### config.mk
export PLATFORM = asap7
export DESIGN_NAME = valve_sequencer
export DESIGN_NICKNAME = d
export VERILOG_FILES = /design/src/rtl/valve_sequencer.sv
export SDC_FILE = /design/constraint.sdc
export NUM_CORES = 1
export LEC_CHECK = 0
export ABC_CLOCK_PERIOD_IN_PS = 350
export BUFFER_PORTS_ARGS = -buffer_cell BUFx2_ASAP7_75t_R
export CAP_MARGIN = 5
export CELL_PAD_IN_SITES_DETAIL_PLACEMENT = 0
export CELL_PAD_IN_SITES_GLOBAL_PLACEMENT = 2
export CORE_MARGIN = 1
export CORE_UTILIZATION = 35
export CORNER = BC
export DETAILED_ROUTE_END_ITERATION = 7
export HOLD_SLACK_MARGIN = 12.0
export PLACE_DENSITY_LB_ADDON = 0.1
export SYNTH_ARGS = -nofsm -noshare
export SYNTH_HDL_FRONTEND = slang
export SYNTH_SLANG_ARGS = --single-unit
### constraint.sdc
# times in ps, capacitances in fF
create_clock -name clk -period 350 [get_ports clk]
set_input_delay 52.5 -clock clk [delete_from_list [all_inputs] [get_ports clk]]
set_output_delay 52.5 -clock clk [all_outputs]
set_load 0.5 [all_outputs]
### src/rtl/valve_sequencer.sv
// valve_sequencer: round-robin dwell/dead-time sequencer for a 4-way valve demux.
// Optional dead-time phase built when VALVE_SEQ_DEADTIME_EN is defined.
//
// Ports:
//   clk, rst_n              clock, async active-low reset
//   cfg_we/cfg_addr/cfg_data dwell register write port
//   run, abort, req         arbitration enable, sync kill, per-channel requests
//   dmx_in/enable/select    registered demux drive
//   grant_ch, busy          current/last grant, ACTIVE (or DEAD) flag
//   ch_done, ch_done_id     one-cycle completion pulse and its channel
module valve_sequencer #(
  parameter int DWELL_W     = 16,
  parameter int DEAD_CYCLES = 8
) (
  input  logic               clk,
  input  logic               rst_n,
  input  logic               cfg_we,
  input  logic [1:0]         cfg_addr,
  input  logic [DWELL_W-1:0] cfg_data,
  input  logic               run,
  input  logic               abort,
  input  logic [3:0]         req,
  output logic               dmx_in,
  output logic               dmx_enable,
  output logic [3:0]         dmx_select,
  output logic [1:0]         grant_ch,
  output logic               busy,
  output logic               ch_done,
  output logic [1:0]         ch_done_id
);

  if (DEAD_CYCLES < 1 || DEAD_CYCLES > 255) begin : g_dead_range
    $error("valve_sequencer: DEAD_CYCLES out of range 1..255");
  end

`ifdef VALVE_SEQ_DEADTIME_EN
  typedef enum logic [1:0] {
    S_IDLE,
    S_ACTIVE,
    S_DEAD
  } state_t;
`else
  typedef enum logic [1:0] {
    S_IDLE,
    S_ACTIVE
  } state_t;
`endif

  state_t             r_state;
  logic [DWELL_W-1:0] r_dwell [4];
  logic [DWELL_W-1:0] r_cnt;
`ifdef VALVE_SEQ_DEADTIME_EN
  logic [7:0]         r_dead;
`endif
  logic [1:0]         r_rr_ptr;
  logic [1:0]         r_gch;
  logic               r_en;
  logic               r_in;
  logic [3:0]         r_sel;
  logic               r_busy;
  logic               r_done;
  logic [1:0]         r_done_id;

  logic               w_hit;
  logic [1:0]         w_pick;
  logic [DWELL_W-1:0] w_dwell;
  logic [DWELL_W-1:0] w_load;

  // Highest offset first so the nearest requester
  // after rr_ptr is the one left standing.
  always_comb begin
    w_hit  = 1'b0;
    w_pick = r_rr_ptr;
    for (int i = 3; i >= 0; i--) begin
      if (req[r_rr_ptr + 2'(i)]) begin
        w_hit  = 1'b1;
        w_pick = r_rr_ptr + 2'(i);
      end
    end
  end

  // Zero dwell still opens the valve for one cycle.
  assign w_dwell = r_dwell[w_pick];
  assign w_load  = (w_dwell == '0) ? DWELL_W'(1) : w_dwell;

  always_ff @(posedge clk or negedge rst_n) begin
    if (!rst_n) begin
      r_state   <= S_IDLE;
      for (int i = 0; i < 4; i++) begin
        r_dwell[i] <= DWELL_W'(1);
      end
      r_cnt     <= '0;
`ifdef VALVE_SEQ_DEADTIME_EN
      r_dead    <= '0;
`endif
      r_rr_ptr  <= '0;
      r_gch     <= '0;
      r_en      <= 1'b0;
      r_in      <= 1'b0;
      r_sel     <= '0;
      r_busy    <= 1'b0;
      r_done    <= 1'b0;
      r_done_id <= '0;
    end else begin
      // Config writes land even under abort; the
      // running count is a copy, so it is unaffected.
      if (cfg_we) begin
        r_dwell[cfg_addr] <= cfg_data;
      end
      r_done <= 1'b0;
      if (abort) begin
        r_state <= S_IDLE;
        r_cnt   <= '0;
`ifdef VALVE_SEQ_DEADTIME_EN
        r_dead  <= '0;
`endif
        r_en    <= 1'b0;
        r_in    <= 1'b0;
        r_sel   <= '0;
        r_busy  <= 1'b0;
      end else begin
        unique case (r_state)
          S_IDLE: begin
            if (run && w_hit) begin
              r_state <= S_ACTIVE;
              r_gch   <= w_pick;
              r_cnt   <= w_load;
              r_en    <= 1'b1;
              r_in    <= 1'b1;
              r_sel   <= {2'b00, w_pick};
              r_busy  <= 1'b1;
            end
          end
          S_ACTIVE: begin
            if (r_cnt == DWELL_W'(1)) begin
              r_cnt     <= '0;
              r_en      <= 1'b0;
              r_in      <= 1'b0;
              r_done    <= 1'b1;
              r_done_id <= r_gch;
              r_rr_ptr  <= r_gch + 2'd1;
`ifdef VALVE_SEQ_DEADTIME_EN
              // select and busy hold through dead time
              r_state   <= S_DEAD;
              r_dead    <= 8'(DEAD_CYCLES);
`else
              r_state   <= S_IDLE;
              r_sel     <= '0;
              r_busy    <= 1'b0;
`endif
            end else begin
              r_cnt <= r_cnt - DWELL_W'(1);
            end
          end
`ifdef VALVE_SEQ_DEADTIME_EN
          S_DEAD: begin
            if (r_dead == 8'd1) begin
              r_dead  <= '0;
              r_state <= S_IDLE;
              r_sel   <= '0;
              r_busy  <= 1'b0;
            end else begin
              r_dead <= r_dead - 8'd1;
            end
          end
`endif
          default: begin
            r_state <= S_IDLE;
          end
        endcase
      end
    end
  end

  assign dmx_in     = r_in;
  assign dmx_enable = r_en;
  assign dmx_select = r_sel;
  assign grant_ch   = r_gch;
  assign busy       = r_busy;
  assign ch_done    = r_done;
  assign ch_done_id = r_done_id;

endmodule

==> metrics.md, run 1 <==
| Metric | Value |
|---|---|
| Outcome | `completed` |
| Die width | `16.5 µm` |
| Core area | `just over 200 µm²` |
| Post-synth cell types | `35` |
| Detail Route M4 WL | `between 100 and 150 µm` |
| Initial Utilization | `35.7%` |
| Post-Layout Cell Count | `between 700 and 800` |
| Register area | `34.1 µm²` |
| Worst min path class | `in2reg` |
| Boundary pin count | `39` |
| Fmax | `3420 MHz` |
| Setup-failing EPs final | `0` |
| Worst IR Drop VDD | `between 0.004 and 0.005 V` |
| Placer Congestion | `~0.56` |
| Ant. Diodes | `0` |
| Req. time, crit path | `386 ps` |
| Hold_buf cts | `0` |
| Clk slew on worst S/H paths | `approximately 21 ps` |
| Area of the multi-input gates | `about 35 µm²` |
| Worst Path Max Fanout | `16` |
| Placed cells | `714` |
| Final Max Slew Viols | `0` |
| Syn_area_per_cell | `between 0.1 and 0.15 µm²` |
| Post-CTS setup buffer count | `0` |
| TritonCTS Sinks | `90` |
| Max Buffers Root-to-Sink | `2` |
| Die height | `~17 µm` |
| Synth warnings | `1` |
| Wire length on M2 | `between 700 and 800 µm` |
| Total routed wirelength | `roughly 1.7 mm` |
| Post-synthesis cell count | `between 500 and 600` |
| Reg-to-reg slack, setup | `between 50 and 60 ps` |
| Max_cap viols | `0` |
| Hold Fails Final Rpt | `0` |
| Global-route wire length before repair | `between 2 and 3 mm` |
| Area share of the leading cell type in the synthesized netlist | `46.1%` |
| Drt first-iter violations | `195` |
| WL/cell | `2.28 µm` |
| Global Route Usage Sum | `about 7.4%` |
| Final core utilization | `~40%` |
| Largest net degree at the start of global routing | `39` |
| Final #Nets | `646` |
| Area contributors post-synth | `DFFASRHQNx1, AO21x1, NOR2x1` |
| Synth Cell Area | `~74 µm²` |
| TritonCTS clock tree | `built` |
| Clk root buf | `BUFx4` |
| Worst skew pair latency | `just under 50 ps` |
| Worst Tran Pin Value | `around 170 ps` |
| Share of cells above drive strength 1 | `between 20 and 25%` |
| ANT nets after route | `0` |
| Final min period | `slightly below 300 ps` |
| DR WL M3 | `about 800 µm` |
| Overflow after GRT | `0` |
| Number of fill cells in the layout | `around 1100` |
| CTS H-tree depth | `3` |
| Synth-to-Final Area Change | `12.4%` |
| Drt drc | `0` |
| CP Launch Point | `r_rr_ptr[1]` |
| Worst path arrival time | `between 300 and 400 ps` |
| RSZ-0062 raised after global routing | `false` |
| First drt pass iteration count | `4` |
| Most frequent cells in the layout | `AO21x1, DFFASRHQNx1, TIEHIx1` |
| DR vias | `5187` |
| Setup Skew | `3.53 ps` |
| Slew HR | `48.3%` |
| IO buf count | `36` |
| Register area share after synthesis | `between 40% and 50%` |
| Die ar. | `274 µm²` |
| #FFs+latches synth | `90` |
| Pwr/cell area | `17500 nW/µm²` |
| Category of the critical setup timing path | `reg2reg` |
| Setup_tns | `0 ps` |
| Crit. End Element | `flip-flop` |
| Synth area leader | `DFFASRHQNx1` |
| Tcrit/Tclk final | `between 80% and 90%` |
| Startpoint class of the critical path | `flip-flop` |
| Vias/cell | `7.11` |
| Vias in the first global route | `roughly 4600` |
| Hold wc startpoint | `cfg_data[0]` |
| CTS buffer count | `9` |
| FF-to-FF Start | `r_rr_ptr[1]` |
| Post-CTS sizing | `0` |
| Pleak | `37.3 nW` |
| Hpwl dp | `1.16 mm` |
| Placement Rows | `53` |
-- synthesized netlist by cell type --
| library cell | n |
|---|---|
| BUFx6f | 5 |
| OR2x2 | 2 |
| AO221x2 | 1 |
| AOI21x1 | 4 |
| AND3x1 | 12 |
| TIEHIx1 | 1 |
| NOR2x1 | 76 |
| OA21x2 | 13 |
| AOI22x1 | 2 |
| OR4x1 | 2 |
| AO222x2 | 1 |
| BUFx3 | 7 |
| NAND2x2 | 1 |
| DFFASRHQNx1 | 90 |
| OA211x2 | 3 |
| AO32x1 | 5 |
| AND2x2 | 46 |
| INVx1 | 27 |
| AND5x1 | 3 |
| NOR3x1 | 1 |
| TIELOx1 | 1 |
| AO22x1 | 7 |
| XNOR2x2 | 1 |
| NAND2x1 | 20 |
| OA22x2 | 3 |
| XOR2x2 | 3 |
| OR3x1 | 2 |
| AOI211x1 | 2 |
| OA222x2 | 1 |
| AO221x1 | 28 |
| BUFx2 | 27 |
| AND4x1 | 14 |
| OAI22x1 | 7 |
| AO21x1 | 90 |
| NAND3x1 | 2 |
-- area by class of cell --
cell class / count / share of cell area, %
Tie cell: 92 / 4.84
Timing Repair Buffer: 47 / 4.38
Clock buffer: 13 / 1.89
Sequential cell: 90 / 41.0
Inverter: 27 / 1.42
Multi-Input combinational cell: 352 / 42.4
Tap cell: 106 / 3.72
Clock inverter: 3 / 0.298
-- critical path, stage by stage (launching register included) --
cell         delay (ps)
DFFASRHQNx1          63
AND2x2               25
AO221x2              29
NAND2x2              23
BUFx6f               24
AO221x1              27
AND2x2               17
AND4x1               23
AND4x1               20
OA211x2              19
-- routing by layer --
metal  share of wire (%)  track usage, %
M7                     0               0
M6                     0               0
M5                   2.6            2.18
M4                   6.7            1.49
M3                    47            13.8
M2                    44            18.6
-- power by group --
part | switching (mW) | internal (mW) | total, mW
sequential | 0.0917 | 0.431 | 0.522
clock | 0.136 | 0.115 | 0.251
combinational | 0.326 | 0.356 | 0.683
-- path summary, 6_finish.rpt --
| kind | endpoint | depth (start not counted) |
|---|---|---|
| worst max-delay path | r_cnt[0] | 9 |
| worst min-delay path | r_dwell[0] | 2 |
| worst max register to register | r_cnt[0] | 9 |
| worst min register to register | dmx_select[0] | 1 |
| max in group asynchronous | r_cnt[9] | 2 |
| min in group asynchronous | r_dwell[23] | 1 |
-- registers in the layout, summed over array words and instances, names as in the netlist --
| name | flops |
|---|---|
| ch_done_id | 2 |
| grant_ch | 2 |
| r_cnt | 16 |
| r_rr_ptr | 2 |
| ch_done | 1 |
| busy | 1 |
| dmx_select | 2 |
| r_dwell | 64 |
-- metrics by stage --
stage / hold slack (ps) / setup WS [ps] / power [mW] / cell area [µm²]
floorplan: 26.7 / 90.4 / 1.14 / 77.9
global placement: 41.2 / 59.7 / 1.21 / 81.3
detailed placement: 40.6 / 57.1 / 1.21 / 81.3
CTS: 15.4 / 59.4 / 1.47 / 83.2
global route: 13.9 / 50.8 / 1.51 / 83.2
finish: 17.4 / 57.9 / 1.46 / 83.2
-- kinds of logic after synthesis --
logic type	share of synthesized area [%]
xor gates and xnor gates	0.867
other	0.118
AOI/OAI and AO/OA	24.6
buffers and inverters	6.07
and+or+nand+nor	22.2
DFF	46.1
(Power assumes the default switching activity.)
==> inputs of run 2 (changes only) <==
- ABC_AREA: default -> 1
- ABC_CLOCK_PERIOD_IN_PS: 350 -> 240
- clock period: 350 -> 240 ps (I/O delays scaled with it)
==> run 2 against run 1 <==
Critical endpoint unchanged. The run now ends with setup timing unresolved. Routed wire length rose by 10%. Clock skew is 0.16 ps higher. Area after synthesis grew 16%. Sequential share of layout area shrank 8.5 points.
==> metrics.md, run 2 <==
| Metric | Value |
|---|---|
| Outcome | `finished, violations left` |
| Failing checks | `setup timing` |
| Worst path arrival time | `approximately 330 ps` |
| Post-synth cell types | `39` |
| Most frequent cells in the layout | `DFFASRHQNx1, TIEHIx1, INVx1` |
| WL/cell | `~1.9 µm` |
| Pleak | `54.5 nW` |
| Placer Congestion | `roughly 0.55` |
| Worst Path Max Fanout | `12` |
| Synth Cell Area | `about 86 µm²` |
| Top Registers | `r_dwell (64), r_cnt (16)` |
| Placement Rows | `57` |
| Detail Route M4 WL | `90 µm` |
| DR WL M3 | `877 µm` |
| Overflow after GRT | `0` |
| Startpoint class of the critical path | `flip-flop` |
| R2R cell count | `18` |
| Setup-failing EPs final | `19` |
| DR vias | `just over 6000` |
| RR Endpoint | `r_cnt[0]` |
| RSZ-0062 raised after global routing | `true` |
| Worst Tran Pin Value | `between 100 and 150 ps` |
| Share of cells above drive strength 1 | `between 20% and 30%` |
| Top cells by count, synth | `INVx1, DFFASRHQNx1, NOR2x1` |
| Post-synthesis cell count | `~650` |
| Main synth FF type | `DFFASRHQNx1` |
| Initial Utilization | `between 30% and 40%` |
| Max FFs per register | `64` |
| Register area share after synthesis | `a little under 40%` |
| Biggest register | `r_dwell` |
| First drt pass iteration count | `3` |
| Clk slew on worst S/H paths | `21 ps` |
| Worst skew pair latency | `slightly below 50 ps` |
| Core area | `240 µm²` |
| Die ar. | `between 300 and 400 µm²` |
| Drt first-iter violations | `between 80 and 90` |
| Total power | `roughly 3.2 mW` |
| #FFs+latches synth | `90` |
| Area contributors post-synth | `DFFASRHQNx1, OAI21x1, NOR2x1` |
| Max Buffers Root-to-Sink | `2` |
| Worst min path class | `in2async` |
| Clk root buf | `BUFx4` |
| Global-route wire length before repair | `about 3.0 mm` |
| Reg-to-reg slack, setup | `-53 ps` |
| Die width | `between 15 and 20 µm` |
| Max_cap viols | `0` |
| Pre-CTS WS | `-49.2 ps` |
| Category of the critical setup timing path | `reg2reg` |
| Final #Nets | `approximately 880` |
| Global Route Usage Sum | `roughly 7.7%` |
| Boundary pin count | `39` |
| Most common cell in the synthesized netlist | `INVx1` |
| Synth area leader | `DFFASRHQNx1` |
| Pwr/cell area | `about 31000 nW/µm²` |
| Fmax | `3410 MHz` |
| Hold Fails Final Rpt | `0` |
| Crit. End Element | `flip-flop` |
| Final Max Slew Viols | `0` |
| TritonCTS Sinks | `90` |
| Worst IR Drop VDD | `about 0.0075 V` |
| Vias in the first global route | `5927` |
| Tcrit/Tclk final | `122%` |
| Hpwl dp | `roughly 1.4 mm` |
| Largest net degree at the start of global routing | `91` |
| Synth warnings | `1` |
| CTS buffer count | `9` |
| Drt drc | `0` |
| Hold WS | `between 10 and 15 ps` |
| Synth-to-Final Area Change | `22.3%` |
| Ant. Diodes | `0` |
| FF-to-FF Start | `r_rr_ptr[0]` |
| Vias/cell | `6.28` |
| TritonCTS clock tree | `built` |
| Ys async rst share | `100%` |
| Req. time, crit path | `276 ps` |
| Setup Skew | `~3.7 ps` |
| Worst setup margin | `-53.5 ps` |
| Wire length on M2 | `around 840 µm` |
| IO buf count | `36` |
| CTS H-tree depth | `3` |
| ANT nets after route | `0` |
| Final min period | `between 200 and 300 ps` |
| Area share of the leading cell type in the synthesized netlist | `between 30% and 40%` |
| Die height | `17.7 µm` |
| Syn_area_per_cell | `roughly 0.13 µm²` |
| Total routed wirelength | `about 1.8 mm` |
| Slew HR | `between 60% and 70%` |
-- run 2: cell count changes after synthesis, moves of 8 or more --
cell     change
AOI21x1     +43
OA21x2      +12
AND2x2      -36
AO21x1      -17
INVx1       +67
AO221x1     -28
NAND2x1     +25
OAI21x1     +69
AND4x1       -8
-- run 2: logic make-up after synthesis --
group	Yosys count	synth area share, %
other	2	0.102
buffers and inverters	136	9.71
AO/OA/AOI/OAI	229	28.6
XOR/XNOR	10	1.88
flip-flops	90	39.7
AND/OR/NAND/NOR	179	20.0
-- run 2: cell type report --
| cell class | count | area [µm²] |
|---|---|---|
| clock buffer | 13 | 1.53 |
| sequential | 90 | 34.1 |
| multi-input combinational | 418 | 43.7 |
| tap | 114 | 3.32 |
| fill | 1318 | 135 |
| timing repair inverter | 1 | 0.0875 |
| tie | 92 | 4.02 |
| clock inverter | 3 | 0.248 |
| inverter | 98 | 4.62 |
| timing repair buffer | 139 | 13.4 |
-- run 2: layer usage --
metal | part of all wire, % | up-vias | track usage [%]
M1 | - | 2398 | -
M2 | 46 | 3454 | 19.5
M3 | 48 | 201 | 15.0
M4 | 4.9 | 27 | 1.34
M5 | 1.8 | 0 | 1.79
M6 | 0 | 0 | 0
M7 | 0 | - | 0
-- run 2: where the power goes --
| part | switching [mW] | internal (mW) | total, mW |
|---|---|---|---|
| sequential | 0.0838 | 0.645 | 0.728 |
| combinational | 1.16 | 0.998 | 2.16 |
| clock | 0.201 | 0.164 | 0.365 |
-- run 2: through the flow --
step,std cells,util (%),setup TNS [ps],instance area (µm²)
floorplan,736,-,-294,89.9
global placement,928,41.8,-517,100
detailed placement,928,41.8,-508,100
CTS,961,43.3,-580,104
global route,968,43.7,-781,105
finish,968,43.7,-592,105
-- run 2: worst max-delay path by stage --
stage	startpoint	end	depth (start not counted)	slack (ps)
final	r_rr_ptr[0]	r_cnt[0]	18	-53
after global routing	r_rr_ptr[0]	r_cnt[0]	18	-64
after CTS	r_rr_ptr[0]	r_cnt[0]	18	-52
after detailed placement	r_rr_ptr[0]	r_cnt[0]	18	-49
after global placement	r_rr_ptr[1]	r_cnt[0]	16	-50
after floorplan	r_rr_ptr[0]	r_cnt[0]	18	-41
-- run 2: timing repair --
| action | CTS | global route |
|---|---|---|
| setup endpoints to repair | 19 | 21 |
| resized for setup | 19 | 9 |
| pin swaps | 34 | 8 |
| setup buffers | 8 | 4 |
| hold buffers | 7 | 3 |
| endpoints found under the hold margin | 100 | 4 |
| cloned | 5 | 0 |
-- run 2: worst max-delay path: stages, from the launching register on --
cell	delay [ps]
DFFASRHQNx1	49
BUFx6f	20
BUFx6f	15
NOR2x2	11
NOR2x2	13
NAND2x2	14
INVx3	8
NOR2x2	11
AOI21x1	18
BUFx6f	24
OAI21x1	13
AOI21x1	10
NOR2x1	14
NAND2x1	9
NOR2x1	10
NAND2x1	8
OAI21x1	10
NAND2x1	8
AOI21x1	9
==> inputs of run 3 (changes only) <==
- ABC_CLOCK_PERIOD_IN_PS: 240 -> 295
- CTS_BUF_LIST: default -> BUFx8_ASAP7_75t_R
- HOLD_SLACK_MARGIN: 12.0 -> default
- clock period: 240 -> 295 ps (I/O delays scaled with it)
==> run 3 against run 2 <==
The run now ends clean. Setup slack better by 54 ps. Clock power decreased by 8.8%. Routed wire length increased by 0.71%. Non-clock buffer count is 52 lower. First-iteration DRC count up 49%. Maximum frequency fell by 0.32%. Sequential power shrank 14%. Die area unchanged. Critical path type unchanged. Critical endpoint unchanged. Largest power group unchanged.
==> metrics.md, run 3 (synthesized netlist as in run 2, its figures left out) <==
| Metric | Value |
|---|---|
| Biggest register | `r_dwell` |
| Vias/cell | `between 6 and 7` |
| Final #Nets | `slightly above 800` |
| Buf/Inv on CP | `3` |
| Fmax | `about 3400 MHz` |
| Die ar. | `around 310 µm²` |
| Clk root buf | `BUFx8` |
| Crit-path cells | `BUFx6f > XOR2x2 > OAI21x1 > NAND2x2 > NOR2x2 > BUFx3 > OAI21x1 > BUFx6f > AOI21x1 > OAI21x1 > NAND2x1 > NOR3x1 > NAND2x1 > OAI21x1 > NAND2x1 > AOI21x1` |
| Slowest-stage cell, CP | `DFFASRHQNx1` |
| Hold wc startpoint | `cfg_data[0]` |
| TritonCTS Sinks | `90` |
| Initial Utilization | `between 30% and 40%` |
| Drt drc | `0` |
| Outcome | `completed` |
| Crit path top cell by count | `OAI21x1` |
| Tcrit/Tclk final | `between 90% and 100%` |
| RSZ-0062 raised after global routing | `true` |
| M4 usage | `under 10%` |
| GR peak layer | `M2` |
| Commonest non-fill, non-tap cell in the layout | `INVx1` |
| First drt pass iteration count | `3` |
| Ant. Diodes | `0` |
| FF-to-FF Start | `r_rr_ptr[0]` |
| Setup Skew | `approximately 3.2 ps` |
| Share of cells above drive strength 1 | `a little over a fifth` |
| Total power | `2.49 mW` |
| Vias in the first global route | `~5500` |
| Clk slew on worst S/H paths | `~15 ps` |
| WL/cell | `slightly above 2 µm` |
| Overflow after GRT | `0` |
| Hold Fails Final Rpt | `0` |
| Dominant delay contributor by cell family on the critical path | `simple AND/OR/NAND/NOR gates` |
| Max_cap viols | `0` |
| Crit path largest cell delay | `between 40 and 50 ps` |
| Worst IR Drop VDD | `0.00559 V` |
| Worst path arrival time | `~320 ps` |
| CP Launch Point | `r_rr_ptr[0]` |
| Core area | `240 µm²` |
| DR vias | `6034` |
| Slew HR | `between 60 and 70%` |
| Worst skew pair latency | `between 40 and 50 ps` |
| Setup_tns | `0 ps` |
| Top Registers | `r_dwell (64), r_cnt (16)` |
| Synth-to-Final Area Change | `16.2%` |
| Total routed wirelength | `between 1.5 and 2 mm` |
| Pleak | `around 49 nW` |
| IO buf count | `36` |
| Category of the critical setup timing path | `reg2reg` |
| Most frequent cells in the layout | `INVx1, DFFASRHQNx1, TIEHIx1` |
| CTS H-tree depth | `3` |
| Drt first-iter violations | `about 130` |
| Startpoint class of the critical path | `flip-flop` |
| Placement Rows | `57` |
| Req. time, crit path | `between 300 and 400 ps` |
| Hold_buf cts | `0` |
| Final min period | `294 ps` |
| Hpwl dp | `between 1 and 1.5 mm` |
| Final Max Slew Viols | `0` |
| TritonCTS clock tree | `built` |
| Placer Congestion | `0.548` |
| Crit. End Element | `flip-flop` |
| Max FFs per register | `64` |
| Die width | `17.7 µm` |
| Largest net degree at the start of global routing | `35` |
| Placed inst area | `approximately 96 µm²` |
| CTS buffer count | `9` |
| Final core utilization | `roughly two fifths` |
| M3 Track Usage GR | `~14%` |
| Design Area, Final | `between 90 and 100 µm²` |
| Boundary pin count | `39` |
| Pwr/cell area | `approximately 25000 nW/µm²` |
| Worst Path Max Fanout | `7` |
| ANT nets after route | `0` |
| Setup-failing EPs final | `0` |
| Worst min path class | `in2reg` |
| GR Layer Usage M2 | `19.3%` |
| Max Buffers Root-to-Sink | `2` |
| Global-route wire length before repair | `approximately 2.9 mm` |
| Global Route Usage Sum | `roughly 7.5%` |
| Hold WS | `about 17 ps` |
| Worst Tran Pin Value | `about 120 ps` |
| Die height | `about 18 µm` |
[run 3: cell types whose count changed in the layout (fill, tap and decap cells not counted), moves of 8 or more]
cell / delta
BUFx4: -9
INVx1: +8
BUFx2: -12
BUFx8: +10
BUFx6f: -11
BUFx3: -30
[run 3: power breakdown]
part | internal (mW) | switching (mW) | leakage [nW]
Sequential | 0.527 | 0.0991 | 10.2
Clock | 0.162 | 0.171 | 1.78
Combinational | 0.668 | 0.865 | 36.6
Total | 1.36 | 1.13 | 48.6
[run 3: worst paths after layout]
| check | endpoint | slack (ps) | depth (start not counted) |
|---|---|---|---|
| worst min register to register | r_cnt[7] | 44 | 1 |
| worst max register to register | r_cnt[0] | 0.6 | 16 |
| min in group asynchronous | r_dwell[15] | 19 | 1 |
| worst min-delay path | r_dwell[32] | 17 | 2 |
| max in group asynchronous | r_dwell[40] | 217 | 2 |
| worst max-delay path | r_cnt[0] | 0.6 | 16 |
[run 3: worst reg2reg max path: cells and delay by family (launching register included)]
kind,cells,stage delay (ps)
buf+inv,3,59
simple gates,6,75
xor+xnor,1,30
compound gates,6,69
flops,1,47
[run 3: layer usage]
layer	routed length, µm	vias up
M7	0	-
M6	0	0
M5	27	0
M4	111	28
M3	875	231
M2	841	3484
M1	-	2291
[run 3: repair_timing]
item | in CTS | in global routing
pin swaps | 2 | 5
setup buffers | 4 | 2
endpoints found under the setup margin | 1 | 4
gates resized for setup | 6 | 7
gates cloned | 2 | 2
[run 3: layout make-up]
| type | count | area [µm²] |
|---|---|---|
| Clock buffer | 10 | 1.75 |
| Clock inverter | 6 | 0.408 |
| Fill cell | 1267 | 140 |
| Inverter | 98 | 4.48 |
| Multi-Input combinational cell | 418 | 43.7 |
| Sequential cell | 90 | 34.1 |
| Tap cell | 114 | 3.32 |
| Tie cell | 92 | 4.02 |
| Timing Repair Buffer | 87 | 7.99 |
[run 3: through the flow]
stage,cells,worst slack (ps)
floorplan,736,12.8
global placement,889,0.396
detailed placement,889,-0.417
CTS,911,0.582
global route,915,-8.57
finish,915,0.594
